File: config.mk
export PLATFORM = asap7
export DESIGN_NAME = nfc_cmd_arbiter
export DESIGN_NICKNAME = d
export VERILOG_FILES = /design/src/rtl/nfc_cmd_arbiter.sv
export SDC_FILE = /design/constraint.sdc
export NUM_CORES = 1
export LEC_CHECK = 0
export ABC_CLOCK_PERIOD_IN_PS = 184
export BUFFER_PORTS_ARGS = -buffer_cell BUFx2_ASAP7_75t_R
export CORE_ASPECT_RATIO = 1.2
export CORE_UTILIZATION = 44
export CORNER = BC
export DETAILED_ROUTE_END_ITERATION = 8
export PLACE_DENSITY = 0.82
export SLEW_MARGIN = 20
export SYNTH_ARGS = -nofsm -noshare
export SYNTH_HDL_FRONTEND = slang
export SYNTH_SLANG_ARGS = --single-unit
File: constraint.sdc
# times in ps, capacitances in fF
create_clock -name clk -period 184 [get_ports clk]
set_input_delay 55.2 -clock clk [delete_from_list [all_inputs] [get_ports clk]]
set_output_delay 55.2 -clock clk [all_outputs]
set_load 5 [all_outputs]
File: src/rtl/nfc_cmd_arbiter.sv
// Round-robin arbiter sharing one NAND controller command port among NREQ requesters.
// Optional WAIT watchdog and tmo output enabled by defining NFC_ARB_TIMEOUT_EN.
module nfc_cmd_arbiter #(
    parameter int NREQ    = 2,
    parameter int ADDR_W  = 16,
    parameter int TMO_CYC = 65535
) (
    input  logic                   clk,
    input  logic                   reset,
    input  logic [NREQ-1:0]        req,
    input  logic [3*NREQ-1:0]      req_cmd,
    input  logic [ADDR_W*NREQ-1:0] req_addr,
    output logic [NREQ-1:0]        gnt,
    output logic [NREQ-1:0]        rsp_done,
    output logic                   rsp_err,
    output logic                   busy,
    output logic [2:0]             nfc_cmd,
    output logic                   nfc_strt,
    output logic [ADDR_W-1:0]      RWA,
    input  logic                   nfc_done,
    input  logic                   Perr,
    input  logic                   EErr,
    input  logic                   RErr
`ifdef NFC_ARB_TIMEOUT_EN
    ,
    output logic                   tmo
`endif
);

    localparam int PW = (NREQ > 2) ? 2 : 1;

    localparam logic [2:0] S_IDLE  = 3'd0;
    localparam logic [2:0] S_GRANT = 3'd1;
    localparam logic [2:0] S_ISSUE = 3'd2;
    localparam logic [2:0] S_WAIT  = 3'd3;
    localparam logic [2:0] S_RESP  = 3'd4;

    logic [2:0]        state_q, state_d;
    logic [PW-1:0]     rr_q, rr_d;
    logic [PW-1:0]     win_q, win_d;
    logic [NREQ-1:0]   gnt_q, gnt_d;
    logic [NREQ-1:0]   done_q, done_d;
    logic              err_q, err_d;
    logic              strt_q, strt_d;
    logic [2:0]        cmd_q, cmd_d;
    logic [ADDR_W-1:0] rwa_q, rwa_d;
    logic              tmo_q, tmo_d;
    logic [15:0]       cnt_q, cnt_d;

    logic [NREQ-1:0]   req_hi;
    logic [NREQ-1:0]   pick_oh;
    logic [PW-1:0]     pick;
    logic [2:0]        sel_cmd;
    logic [ADDR_W-1:0] sel_addr;
    logic              cmd_ok;
    logic              err_sel;

    // Requests at or above the pointer win first; otherwise wrap to the lowest.
    always_comb begin
        req_hi   = '0;
        pick     = '0;
        pick_oh  = '0;
        sel_cmd  = '0;
        sel_addr = '0;
        for (int i = 0; i < NREQ; i++) begin
            req_hi[i] = req[i] && (PW'(i) >= rr_q);
        end
        for (int i = NREQ - 1; i >= 0; i--) begin
            if (req[i]) pick = PW'(i);
        end
        for (int i = NREQ - 1; i >= 0; i--) begin
            if (req_hi[i]) pick = PW'(i);
        end
        for (int i = 0; i < NREQ; i++) begin
            if (PW'(i) == pick) begin
                pick_oh[i] = 1'b1;
                sel_cmd    = req_cmd[3*i +: 3];
                sel_addr   = req_addr[ADDR_W*i +: ADDR_W];
            end
        end
    end

    always_comb begin
        cmd_ok  = 1'b0;
        err_sel = 1'b0;
        case (cmd_q)
            3'b001:  begin cmd_ok = 1'b1; err_sel = Perr; end
            3'b010:  begin cmd_ok = 1'b1; err_sel = RErr; end
            3'b100:  begin cmd_ok = 1'b1; err_sel = EErr; end
            3'b011:  cmd_ok = 1'b1;
            3'b101:  cmd_ok = 1'b1;
            default: cmd_ok = 1'b0;
        endcase
    end

    always_comb begin
        state_d = state_q;
        rr_d    = rr_q;
        win_d   = win_q;
        gnt_d   = gnt_q;
        done_d  = '0;
        err_d   = 1'b0;
        strt_d  = 1'b0;
        cmd_d   = cmd_q;
        rwa_d   = rwa_q;
        tmo_d   = 1'b0;
        cnt_d   = cnt_q;
        case (state_q)
            S_IDLE: begin
                if (|req) begin
                    win_d   = pick;
                    gnt_d   = pick_oh;
                    cmd_d   = sel_cmd;
                    rwa_d   = sel_addr;
                    state_d = S_GRANT;
                end
            end
            S_GRANT: begin
                if (!cmd_ok) begin
                    done_d  = gnt_q;
                    err_d   = 1'b1;
                    state_d = S_RESP;
                end else begin
                    strt_d  = 1'b1;
                    state_d = S_ISSUE;
                end
            end
            S_ISSUE: begin
                cnt_d   = '0;
                state_d = S_WAIT;
            end
            S_WAIT: begin
                cnt_d = cnt_q + 16'd1;
                if (nfc_done) begin
                    done_d  = gnt_q;
                    err_d   = err_sel;
                    state_d = S_RESP;
                end
`ifdef NFC_ARB_TIMEOUT_EN
                else if (cnt_q == 16'(TMO_CYC - 1)) begin
                    done_d  = gnt_q;
                    err_d   = 1'b1;
                    tmo_d   = 1'b1;
                    state_d = S_RESP;
                end
`endif
            end
            S_RESP: begin
                gnt_d   = '0;
                rr_d    = (win_q == PW'(NREQ - 1)) ? '0 : win_q + PW'(1);
                state_d = S_IDLE;
            end
            default: state_d = S_IDLE;
        endcase
    end

    always_ff @(posedge clk or negedge reset) begin
        if (!reset) begin
            state_q <= S_IDLE;
            rr_q    <= '0;
            win_q   <= '0;
            gnt_q   <= '0;
            done_q  <= '0;
            err_q   <= 1'b0;
            strt_q  <= 1'b0;
            cmd_q   <= '0;
            rwa_q   <= '0;
            tmo_q   <= 1'b0;
            cnt_q   <= '0;
        end else begin
            state_q <= state_d;
            rr_q    <= rr_d;
            win_q   <= win_d;
            gnt_q   <= gnt_d;
            done_q  <= done_d;
            err_q   <= err_d;
            strt_q  <= strt_d;
            cmd_q   <= cmd_d;
            rwa_q   <= rwa_d;
            tmo_q   <= tmo_d;
            cnt_q   <= cnt_d;
        end
    end

    assign gnt      = gnt_q;
    assign rsp_done = done_q;
    assign rsp_err  = err_q;
    assign busy     = (state_q != S_IDLE);
    assign nfc_cmd  = cmd_q;
    assign nfc_strt = strt_q;
    assign RWA      = rwa_q;
`ifdef NFC_ARB_TIMEOUT_EN
    assign tmo      = tmo_q;
`else
    logic unused_tmo;
    assign unused_tmo = tmo_q ^ (|cnt_q);
`endif

endmodule

## Word level (Yosys, flattened, before mapping)

Index checks and enable logic that the tools add are counted.

| storage, ports and cells | value |
|---|---|
| register bits after elaboration | 30 |
| input port bits | 46 |
| output and inout bits | 26 |
| word-level logic and storage cells | 54 |

| cells by class | value |
|---|---|
| add/subtract/negate cells | 1 |
| $lt $le $gt $ge | 1 |
| equal/unequal tests | 11 |
| mux-type cells | 23 |
| reduce and logical (&&, ||, !) cells | 9 |

Operators with widths:

| kind | number |
|---|---|
| 2-to-1 mux 16 bit | 1 |
| equality test 3 x 2 -> 1 bit (second input constant) | 4 |
| 2-to-1 mux 3 bit | 4 |
| one-hot mux 3 bit (4 select lines) | 1 |
| 2-to-1 mux 1 bit | 10 |
| equality test 3 bit (second input constant) | 3 |
| one-hot mux 2 bit (2 select lines) | 2 |
| equality test 3 x 1 -> 1 bit (second input constant) | 2 |
| 2-to-1 mux 2 bit | 3 |
| AND reduction 2 bit | 3 |
| OR reduction 5 bit | 1 |
| != test 2 bit (second input constant) | 2 |
| logical NOT 3 bit | 1 |
| one-hot mux 1 bit (3 select lines) | 1 |
| nonzero test 3 bit | 1 |
| one-hot mux 1 bit (2 select lines) | 1 |
| nonzero test 2 bit | 1 |
| OR reduction 2 bit | 1 |
| adder 1 bit (second input constant) | 1 |
| >= comparator 1 bit (first input constant) | 1 |
| logical AND 1 bit | 1 |

## Longest topological paths before layout

Gate-level depths: netlist of run 1.

| logic depth | value |
|---|---|
| word-level depth | 6 |
| mapped depth | 5 |
| mapped depth without buffers | 3 |

## Least setup slack after synthesis of run 1

OpenSTA, ideal clock, no wires.

| path | value |
|---|---|
| kind | reg-to-reg |
| start point | reg state_q[2] |
| end point | reg cmd_q[1], in the netlist nfc_cmd[1] |
| setup time | 14.8 ps |
| arrival | 142.5 ps |
| data required time | 169.2 ps |
| path slack | 26.7 ps |
| cell stages (with the launch flop) | 5 |
| path buffers | 1 |
| period minus slack after synthesis | 157.3 ps |
| path through | DFFASRHQNx1 AND3x2 AND3x1 BUFx3 AO222x2 |

| on the way | value |
|---|---|
| longest elaborated chain between the ends | 2 |

Ends and longest elaborated chain:

| what | RTL line | source |
|---|---|---|
| from (decl) | 38 | `logic [2:0] state_q, state_d;` |
| from (signal assigned) | 171 | `state_q <= state_d;` |
| logical NOT 3 bit | 108 | `case (state_q)` |
| AND reduction 2 bit (no source line) | - |  |
| to (signal assigned) | 178 | `cmd_q <= cmd_d;` |
| to (decl) | 45 | `logic [2:0] cmd_q, cmd_d;` |

No other way between the ends.
A chain may end at the register's enable or synchronous reset.

## Worst setup path after layout of run 1

| path | value |
|---|---|
| start point | reg state_q[0] |
| end point | out busy |

| on the way | value |
|---|---|
| longest elaborated chain between the ends | 1 |

Ends and longest elaborated chain:

| what | RTL line | source |
|---|---|---|
| nonzero test 3 bit | 188 | `assign busy = (state_q != S_IDLE);` |
| to (decl) | 16 | `output logic busy,` |

No other way between the ends.

==> results.txt, run 1 <==
For this run, global-route usage on M4 was measured as 0.0444. The share of the cycle needed by the critical path after routing is 0.984. The die area is ~77 um2. The finished layout cell area came out at just under 30 um2.

The clock-pin transition on the worst setup and hold timing paths came out at 18 ps. The final count of pins violating max slew came to 0. For the final routed database, the setup TNS stands at 0 ps.

The routed wire length per instance is between 1.5 and 2 um. The worst setup path is of the register to primary output kind. The static power due to leakage is 12.3 nW.

In this run the tightest slew margin relative to its limit is 0.699. The nature of the critical path startpoint is a register. The count of state elements after synthesis is 30.

Across all hold checks on the routed design, the worst slack comes to around 30 ps. Across all register-to-register paths, the minimum setup slack is 19 ps. The worst-skew pair later-pin latency is ~35 ps. The max-capacitance violation count is 0. The buffers plus inverters on the worst setup path is 2. The maximum number of pins on one net before global-route repair came out at 31. The count of antenna-violating nets left after detailed routing is 0. The deepest level of the CTS H-tree is 2. Each instance of the synthesized netlist takes up on average between 0.15 and 0.2 um2. The setup violation total in the final timing report came out at 0. The via count of the first global-routing pass is 1535.

In the layout the commonest cells are BUFx2_ASAP7_75t_R, INVx1_ASAP7_75t_R, DFFASRHQNx1_ASAP7_75t_R, TIEHIx1_ASAP7_75t_R, AO222x2_ASAP7_75t_R. The largest single stage delay on the critical path is between 40 and 50 ps. The transition time at the pin with the least slew margin is 96.3 ps. The floorplan has 27 rows. The core region area is between 40 and 50 um2. The finished layout holds about 290 standard cells, fillers aside. The TritonCTS clock tree is done.

The placed instance area is 28.1 um2. The vertical die dimension is 9.43 um. Traced cell by cell, the critical path runs through AND3x2, INVx1, BUFx3. The critical path starts at state_q[0]. The routed via count came out at 1690. The global-route wire length before repair came out at approximately 720 um.

The global-route usage over all layers is 0.0750. In this run the most used layer during global routing was M2. The routed via count divided by cell count is just under 6. The number of placed I/O pins came out at 72. The final hold violation count came out at 0.

The data arrival time of the critical path came out at between 100 and 150 ps. The largest driver fanout on the critical path is 2. The fraction of M3 tracks used by global routing is 0.130. STA classifies the critical path endpoint as a primary output. At the worst endpoint, the required time is around 130 ps. Fill cells in the final layout number around 230.

The aggregate routed wire length is around 460 um. The biggest area contributor in the post-synthesis netlist is DFFASRHQNx1_ASAP7_75t_R. The clock period minus worst slack came out at between 150 and 200 ps. The violation count after the first detailed-route iteration is 26.

The multi-input gate area in the final layout came out at 6.74 um2. The share of synthesized area occupied by flip-flops and latches came out at 0.561. Setup repair after global routing could not meet its margin everywhere. Of the cells placed in the final design, the portion with a size suffix greater than 1 is 0.504. The most common cell after layout, fill and taps aside is BUFx2_ASAP7_75t_R. On the critical path, the stage with the largest delay is an instance of DFFASRHQNx1_ASAP7_75t_R. The number of warnings printed during yosys synthesis is 1. The top achievable clock speed came out at between 5000 and 6000 MHz. The flow ran to the end, and the final reports show no timing, DRC or antenna violations.

The register cell area after layout came out at between 10 and 15 um2. The number of buffers between clock root and the deepest sink is 2. The number of library cell types mapped by synthesis is 23. The initial cell density of the core is 0.452. The first detailed-routing pass took 4 iterations. Clock tree synthesis selected as its root buffer the cell BUFx2_ASAP7_75t_R. The total grt overflow is 0. Grouping stages by cell kind, the critical path spends the most delay in flip-flops.

For the worst flop-to-flop path, the logic depth is 4. In this run the critical register-to-register path is captured at RWA[8]. Synthesis produced a netlist whose cell count is 122.

The count of input and output buffers came out at between 70 and 80. The number of nets in the final layout came out at between 200 and 300. The total placed cells including tap cells came out at approximately 280. Of the post-synthesis cell area, the dominant cell type holds 0.561. The critical path ends at busy. In the global route stage, M2 resource usage came out at 0.167. In this run, CTS created clock tree buffers numbering 5. The path length in cells of the critical path came out at 3. Summing every instance area after synthesis gives approximately 20 um2. The worst-case clock skew came out at roughly 2.6 ps.

The antenna diode count came out at 0. The final setup slack of the worst path is 2.99 ps. Routability-driven placement finished with a final weighted congestion of 0.523.

By area the synthesized netlist is led by DFFASRHQNx1_ASAP7_75t_R, AO222x2_ASAP7_75t_R, INVx1_ASAP7_75t_R, AO21x1_ASAP7_75t_R, BUFx6f_ASAP7_75t_R. Compared with the post-synthesis result, the final layout area differs by 43.6%. Timing analysis after detailed placement gives a worst setup slack of roughly 21 ps.

The class of the most critical hold timing path is primary input to asynchronous set/reset pin. The startpoint identified for the worst register-to-register timing path is state_q[0]. The power per cell area came out at around 48000 mW/mm2. The number of sinks handled by clock tree synthesis came out at 30.

In this run the horizontal extent of the chip is slightly above 8 um. The sum of net half-perimeters after detailed placement is about 360 um. The highest ir drop seen on vdd came out at between 0.007 and 0.008 V. The detailed-route DRC error count came out at 0.
==> metal layers <==
metal  share of wire  routed length, um
M3              0.42                195
M6                 0                  0
M7                 0                  0
M2              0.33                154
M4              0.18                 83
M5             0.061                 28
==> final cells by class <==
cell class	instances	area share
flip-flops and latches	30	0.391
well taps	54	0.0541
tie cells	30	0.0451
clock buffers	6	0.0185
repair buffers	82	0.213
inverters	31	0.0466
multi-input cells	53	0.231
==> worst min path at each step <==
| stage | to | slack [ps] | depth (start not counted) | startpoint |
|---|---|---|---|---|
| global route | RWA[0] | 31 | 1 | reset |
| finish | RWA[0] | 30 | 1 | reset |
| CTS | RWA[0] | 33 | 1 | reset |
| floorplan | RWA[0] | 38 | 0 | reset |
| global placement | win_q | 47 | 2 | win_q |
| detailed placement | win_q | 48 | 2 | win_q |
==> per-stage QoR <==
stage          power [mW]   util
2_1_floorplan        1.05      -
3_5_place_dp         1.23  0.626
4_1_cts              1.37  0.639
6_report             1.39  0.648
5_1_grt              1.44  0.648
3_3_place_gp         1.22  0.626
==> state kept, by name (all words and copies together), names as in the netlist <==
name      cells
nfc_cmd       3
rsp_done      2
state_q       3
nfc_strt      1
rr_q          1
rsp_err       1
gnt           2
win_q         1
RWA          16
==> repair_timing <==
| item | CTS | global route |
|---|---|---|
| gates resized for setup | 1 | 0 |
| hold buffers | 0 | 0 |
| pin swaps | 0 | 1 |
| setup buffers | 0 | 5 |
| setup endpoints to repair | 1 | 4 |
==> cells by family after synthesis <==
| group | synth area share |
|---|---|
| compound gates | 0.245 |
| other cells | 0.00216 |
| flops | 0.561 |
| simple gates | 0.0878 |
| buf+inv | 0.104 |
==> cell usage after synthesis, drive strengths merged <==
| cell type | n |
|---|---|
| AO22 | 1 |
| OA211 | 1 |
| AND2 | 2 |
| INV | 31 |
| AND4 | 2 |
| AO21 | 5 |
| OR2 | 3 |
| TIEHI | 1 |
| AO32 | 3 |
| AO222 | 19 |
| AND3 | 2 |
| OR3 | 1 |
| AOI21 | 1 |
| NAND3 | 1 |
| AOI211 | 1 |
| NOR2 | 3 |
| BUF | 7 |
| NAND2 | 5 |
| DFFASRHQN | 30 |
| OA21 | 3 |
==> where the power goes <==
| group | leakage (nW) | internal (mW) | total [mW] | switching [mW] |
|---|---|---|---|---|
| registers | 3.39 | 0.399 | 0.443 | 0.0435 |
| logic | 8.59 | 0.368 | 0.814 | 0.446 |
| clock network | 0.370 | 0.0609 | 0.134 | 0.0732 |
Power figures use the tool's default switching activity.
==> inputs of run 2 (changes only) <==
--- a/config.mk
+++ b/config.mk
@@ -12,6 +12,7 @@
 export CORNER = BC
 export DETAILED_ROUTE_END_ITERATION = 8
 export PLACE_DENSITY = 0.82
+export RECOVER_POWER = 100
 export SLEW_MARGIN = 20
 export SYNTH_ARGS = -nofsm -noshare
 export SYNTH_HDL_FRONTEND = slang
==> run 2 against run 1 <==
Effect of this change:
- cell area barely moved
- critical endpoint unchanged
- setup slack is essentially flat
- clock-buffer cell count unchanged
==> results.txt, run 2 (synthesized netlist as in run 1, its figures left out) <==
The transition time at the pin with the least slew margin came out at 96.9 ps. Once layout is complete, the utilization of the core stands at 0.648. The floorplan step defined a die boundary enclosing 77.3 um2. The finished layout cell area is 29.1 um2. The flow ran to the end, and the final reports show no timing, DRC or antenna violations. The final non-filler cell total is ~290. The worst setup path is launched from a register. In the final layout, flip-flops and latches occupy between 10 and 15 um2. The antenna diode count is 0. The number of cells on the worst reg-to-reg path is 6. Counting I/O delays and the setup requirement, the final critical path takes around 180 ps.

The routed via count divided by cell count came out at just under 6. The worst-skew pair later-pin latency is 35 ps. The core region area is 44.9 um2. The aggregate routed wire length came out at approximately 460 um. The maximum number of pins on one net before global-route repair is 31. In the post-route analysis, the smallest setup slack over all paths is between 2 and 3 ps. The static power due to leakage came out at between 10 and 15 nW.

The internal power is 0.827 mW. The sum of net half-perimeters after detailed placement is around 360 um. The worst slack after detailed placement is roughly 21 ps. The switching power came out at about 0.56 mW.

The number of buffers inserted for hold repair after clock tree synthesis is 0. The path class of the tightest hold or removal check is primary input to asynchronous set/reset pin. The worst-case clock skew came out at 2.57 ps. The share of the cycle needed by the critical path after routing came out at 0.984.

The via count of the first global-routing pass came out at about 1500. On the final layout, the worst hold slack is 30.6 ps. The layer with the highest usage after global routing is M2. The final total power is 1.39 mW. The launch point of the critical path is state_q[0]. Once placement finished, the instance area stood at between 20 and 30 um2. The first global-routing pass estimated ~720 um of wire. The clock root buffer is BUFx2_ASAP7_75t_R. TritonCTS built the clock tree.

The global-route usage over all layers is 0.0750. The violation count after the first detailed-route iteration came out at 45. The M4 usage is 0.0444. The number of buffers between clock root and the deepest sink came out at 2. The die outline width came out at a little over 8 um. In this run the critical register-to-register path is launched from state_q[1]. The switching portion of total power came out at 0.405. The number of rows created at floorplan is 27. The fraction of M3 tracks used by global routing is 0.130.

The share of post-route cells with drive strength above 1 came out at 0.504. The M2 global-route usage is 0.167. The number of placed I/O pins is about 70. Setup repair after global routing could not meet its margin everywhere. The number of search-and-repair iterations in the first detailed-routing pass is 3. The largest driver fanout on the critical path came out at 2.

Of the total power, registers draw 0.319. The setup slack on the worst flop-to-flop path came out at about 16 ps. The total negative setup slack came out at 0 ps. The library cell used most frequently in the layout, excluding fill and tap cells, is BUFx2_ASAP7_75t_R. The relative contribution of combinational cells to total power is 0.585. The final hold violation count was 0.

Max-cap violations in this run came to 0. The total placed cells including tap cells came out at 275. The total of fill cells in the finished design came out at approximately 230. In the layout the commonest cells are BUFx2_ASAP7_75t_R, INVx1_ASAP7_75t_R, DFFASRHQNx1_ASAP7_75t_R, TIEHIx1_ASAP7_75t_R, AO222x2_ASAP7_75t_R.

The part of the power in the clock network is 0.096. The routed wire length per instance is about 1.6 um. The final count of pins violating max slew is 0. Setup violations remaining at the end of the flow were counted as 0. The power per cell area is roughly 48000 mW/mm2. The congestion estimate from routability-driven global placement came to 0.523.

The largest single stage delay on the critical path is between 40 and 50 ps. The routed via count is roughly 1700. The count of input and output buffers is 71. STA classifies the critical path endpoint as a primary output. For this design, the slowest cell found on the critical path is DFFASRHQNx1_ASAP7_75t_R. The number of nets in the final layout came out at roughly 280. The data arrival time of the critical path came out at 126 ps. STA puts the critical path data required time at 129 ps.

In the routed design, unresolved DRC markers number 0. Clock-pin slew was measured on the worst setup and hold paths at between 15 and 20 ps. The total grt overflow came out at 0.

The capturing point of the worst reg2reg path is nfc_cmd[2]. The deepest level of the CTS H-tree is 2. The count of nets left with antenna violations once routing finished came out at 0. The worst setup path category is register to primary output.

The vertical die dimension is roughly 9.4 um. The multi-input gate area in the final layout came out at 6.74 um2. The register with the most flip-flops in the layout has 16 of them. The clock buffer count from CTS came out at 5. The top achievable clock speed came out at 5520 MHz. The layout overhead on the synthesized area is 43.5%. Clock tree synthesis found a total of 30 sinks.

The initial cell density of the core is 0.452. Walking the worst path, the cells encountered are AND3x2, INVx1, BUFx3. The tightest slew margin relative to the limit came out at 0.697. Across the VDD grid, the largest voltage drop is about 0.0075 V.
==> run 2: cell count changes in the layout (fill, tap and decap cells not counted) <==
cell               delta
BUFx3_ASAP7_75t_R     -1
BUFx2_ASAP7_75t_R     +1
==> run 2: final cells by class <==
type | count | share of cell area
clock buffer | 6 | 0.0185
inverter | 31 | 0.0466
multi-input combinational | 53 | 0.232
sequential | 30 | 0.391
tap | 54 | 0.0541
tie | 30 | 0.0451
timing repair buffer | 82 | 0.213
==> run 2: critical path: cells and delay by family, from the launching register on <==
family,cells,cell delay [ps]
AND/OR/NAND/NOR,1,24
flip-flops,1,44
buffers and inverters,2,22
==> run 2: routing by layer <==
metal	routed length, um	vias up
M7	0	-
M2	155	882
M5	27	0
M1	-	624
M6	0	0
M4	81	32
M3	198	140
==> run 2: worst max-delay path by stage <==
stage,endpoint,cells after the start
2_1_floorplan,nfc_cmd[1],4
3_3_place_gp,RWA[9],5
3_5_place_dp,RWA[0],5
4_1_cts,busy,3
5_1_grt,busy,3
6_report,busy,3
==> run 2: power groups by stage <==
stage          clock (mW)  sequential, mW  combinational (mW)
3_5_place_dp            0           0.457               0.774
5_1_grt             0.146           0.447               0.844
3_3_place_gp            0           0.456               0.768
6_report            0.134           0.443               0.812
2_1_floorplan           0           0.460               0.589
4_1_cts             0.138           0.449               0.780
==> run 2: timing repair <==
action / in CTS / in global routing
setup buffers: 0 / 5
pin swaps: 0 / 1
endpoints found under the setup margin: 1 / 4
resized for setup: 1 / 0
==> inputs of run 3 (changes only) <==
--- a/config.mk
+++ b/config.mk
@@ -8,12 +8,14 @@
 export ABC_CLOCK_PERIOD_IN_PS = 184
 export BUFFER_PORTS_ARGS = -buffer_cell BUFx2_ASAP7_75t_R
 export CORE_ASPECT_RATIO = 1.2
+export CORE_MARGIN = 2.5
 export CORE_UTILIZATION = 44
 export CORNER = BC
 export DETAILED_ROUTE_END_ITERATION = 8
+export GPL_ROUTABILITY_DRIVEN = 0
 export PLACE_DENSITY = 0.82
 export RECOVER_POWER = 100
-export SLEW_MARGIN = 20
+export SLEW_MARGIN = 5
 export SYNTH_ARGS = -nofsm -noshare
 export SYNTH_HDL_FRONTEND = slang
 export SYNTH_SLANG_ARGS = --single-unit
==> run 3 against run 2 <==
Effect of this change:
- die area is 80% higher
- combinational power increased by 1%
- cell count fell by 0.70%
- total power is 0.94% higher
- setup slack got worse by 3.0 ps
- largest cell class unchanged
==> results.txt, run 3 (synthesized netlist as in run 1, its figures left out) <==
The final non-filler cell total is 284. At the later pin of the worst-skew pair, clock insertion delay measures about 35 ps. The reg-to-reg startpoint is state_q[1]. The routed via count divided by cell count came out at between 6 and 7. The total placed cells including tap cells came out at 273. The switching portion of total power came out at 0.411. The clock buffer count from CTS is 5.

The via count of the first global-routing pass came out at approximately 1600. The highest ir drop seen on vdd is 0.00695 V. The transition time at the pin with the least slew margin is 101 ps. The total negative setup slack is 0 ps. The die area came out at 139 um2. The tightest slew margin relative to the limit is 0.686. Leaving out fill and tap cells, the most frequent cell in the layout is BUFx2_ASAP7_75t_R. In the finished design, the share of the clock period the worst path needs comes to 1.00. The required time of the critical path is 129 ps.

The count of input and output buffers is 71. The worst setup path is of the register to primary output kind. The class of the most critical hold timing path is primary input to asynchronous set/reset pin. The antenna diode count came out at 0. In the layout the commonest cells are BUFx2_ASAP7_75t_R, DFFASRHQNx1_ASAP7_75t_R, TIEHIx1_ASAP7_75t_R, INVx1_ASAP7_75t_R, AO222x2_ASAP7_75t_R. The clock-pin transition on the worst setup and hold timing paths came out at roughly 18 ps. The register with the most flip-flops in the layout has 16 of them.

The data arrival time of the critical path came out at 129 ps. At the end of the flow, the number of nets in the layout was 279. The share of total power dissipated in combinational logic is 0.586.

The sum of net half-perimeters after detailed placement is between 400 and 500 um. The critical path starts at state_q[2]. Across every metal layer, demand over resource in global routing totals 0.0512. The core region area came out at approximately 43 um2.

The setup violation total in the final timing report is 0. Summed over all cells, the static leakage comes to between 10 and 15 nW. The final count of pins violating max slew is 0. The die outline width is 11.2 um. The number of buffers between clock root and the deepest sink is 2. For this design the ratio of total power to cell area is approximately 48000 mW/mm2. During I/O placement, the number of pins put on the boundary was 72.

The deepest level of the CTS H-tree came out at 2. The floorplan has 26 rows. The routed wire length per instance came out at approximately 2.1 um. The maximum number of pins on one net before global-route repair is 31. Along the worst path, the maximum fanout reaches 3. The final hold violation count came to 0. The flow ran to the end, and the final reports show no timing, DRC or antenna violations. For this design the total switching power over the nets is 0.576 mW. The routed design has 596 um of wire.

The max-capacitance violation count is 0. The global-route wire length before repair is 866 um. The placed instance area is roughly 28 um2. The violation count after the first detailed-route iteration came out at 58. CTS saw 30 sinks.

The initial cell density of the core came out at 0.469. The completed layout was analyzed and its total power is around 1.4 mW. For this run the aggregate overflow at the end of global routing stands at 0.

Setup repair after global routing could not meet its margin everywhere. The vertical die dimension came out at approximately 12 um. The part of the power in registers is 0.317. The smallest clock period supported by the final layout is computed as 184 ps. The detailed router placed 1719 vias in this run. The TritonCTS clock tree is done. The layout overhead on the synthesized area is 43.5%. The count of antenna-violating nets left after detailed routing is 0.

The cell sitting at the root of the clock tree is a BUFx2_ASAP7_75t_R. After detailed routing, the number of remaining DRC violations is 0. The element type at the critical path end is a primary output. The internal power came out at ~0.83 mW. Hold timing on the final database bottoms out at a slack of roughly 32 ps.

In the final layout, the share of cells above drive strength 1 is 0.509. The number of search-and-repair iterations in the first detailed-routing pass came out at 3. The worst-case clock skew came out at 2.40 ps.

The worst setup path is launched from a register. The top achievable clock speed is roughly 5400 MHz. The share of total power dissipated in the clock network is 0.098. The finished layout cell area came out at between 20 and 30 um2.
[run 3: timing repair]
action                                  CTS  global route
setup buffers                             2             3
pin swaps                                 1             0
resized for setup                         1             3
endpoints found under the setup margin    1             4
hold buffers                              0             0
[run 3: path summary, 6_finish.rpt]
check / endpoint / slack, ps / cells after the start
max: busy / 0.0006 / 3
min: rsp_done[0] / 32 / 1
max reg2reg: nfc_cmd[0] / 6 / 6
min reg2reg: rsp_done[0] / 47 / 2
max in group asynchronous: state_q[1] / 128 / 1
min in group clk: RWA[6] / 35 / 2
[run 3: critical path: stages (launching register included)]
cell,delay (ps)
DFFASRHQNx1_ASAP7_75t_R,47
AND3x2_ASAP7_75t_R,26
INVx2_ASAP7_75t_R,6
BUFx6f_ASAP7_75t_R,13
[run 3: power by group through the flow]
| stage | registers (mW) | logic, mW | clock network, mW |
|---|---|---|---|
| global route | 0.449 | 0.857 | 0.145 |
| global placement | 0.458 | 0.776 | 0 |
| detailed placement | 0.462 | 0.784 | 0 |
| finish | 0.444 | 0.821 | 0.137 |
| CTS | 0.452 | 0.799 | 0.138 |
| floorplan | 0.460 | 0.589 | 0 |
[run 3: cell type report]
type,count,area [um2]
clock buffer,6,0.539
fill,246,14.1
inverter,31,1.37
multi-input combinational,53,6.74
sequential,30,11.4
tap,52,1.52
tie,30,1.31
timing repair buffer,82,6.23
[run 3: metal layers]
| layer | wire length [um] | GRT usage |
|---|---|---|
| M2 | 193 | 0.0970 |
| M3 | 229 | 0.0810 |
| M4 | 128 | 0.0562 |
| M5 | 44 | 0.0229 |
| M6 | 0 | 0 |
| M7 | 0 | 0 |
[run 3: per-stage QoR]
step            util  setup WS [ps]
5_1_grt        0.673          -4.51
2_1_floorplan      -           26.7
4_1_cts        0.666          -1.36
3_5_place_dp   0.649           20.2
6_report       0.673       0.000597
3_3_place_gp   0.649           22.1
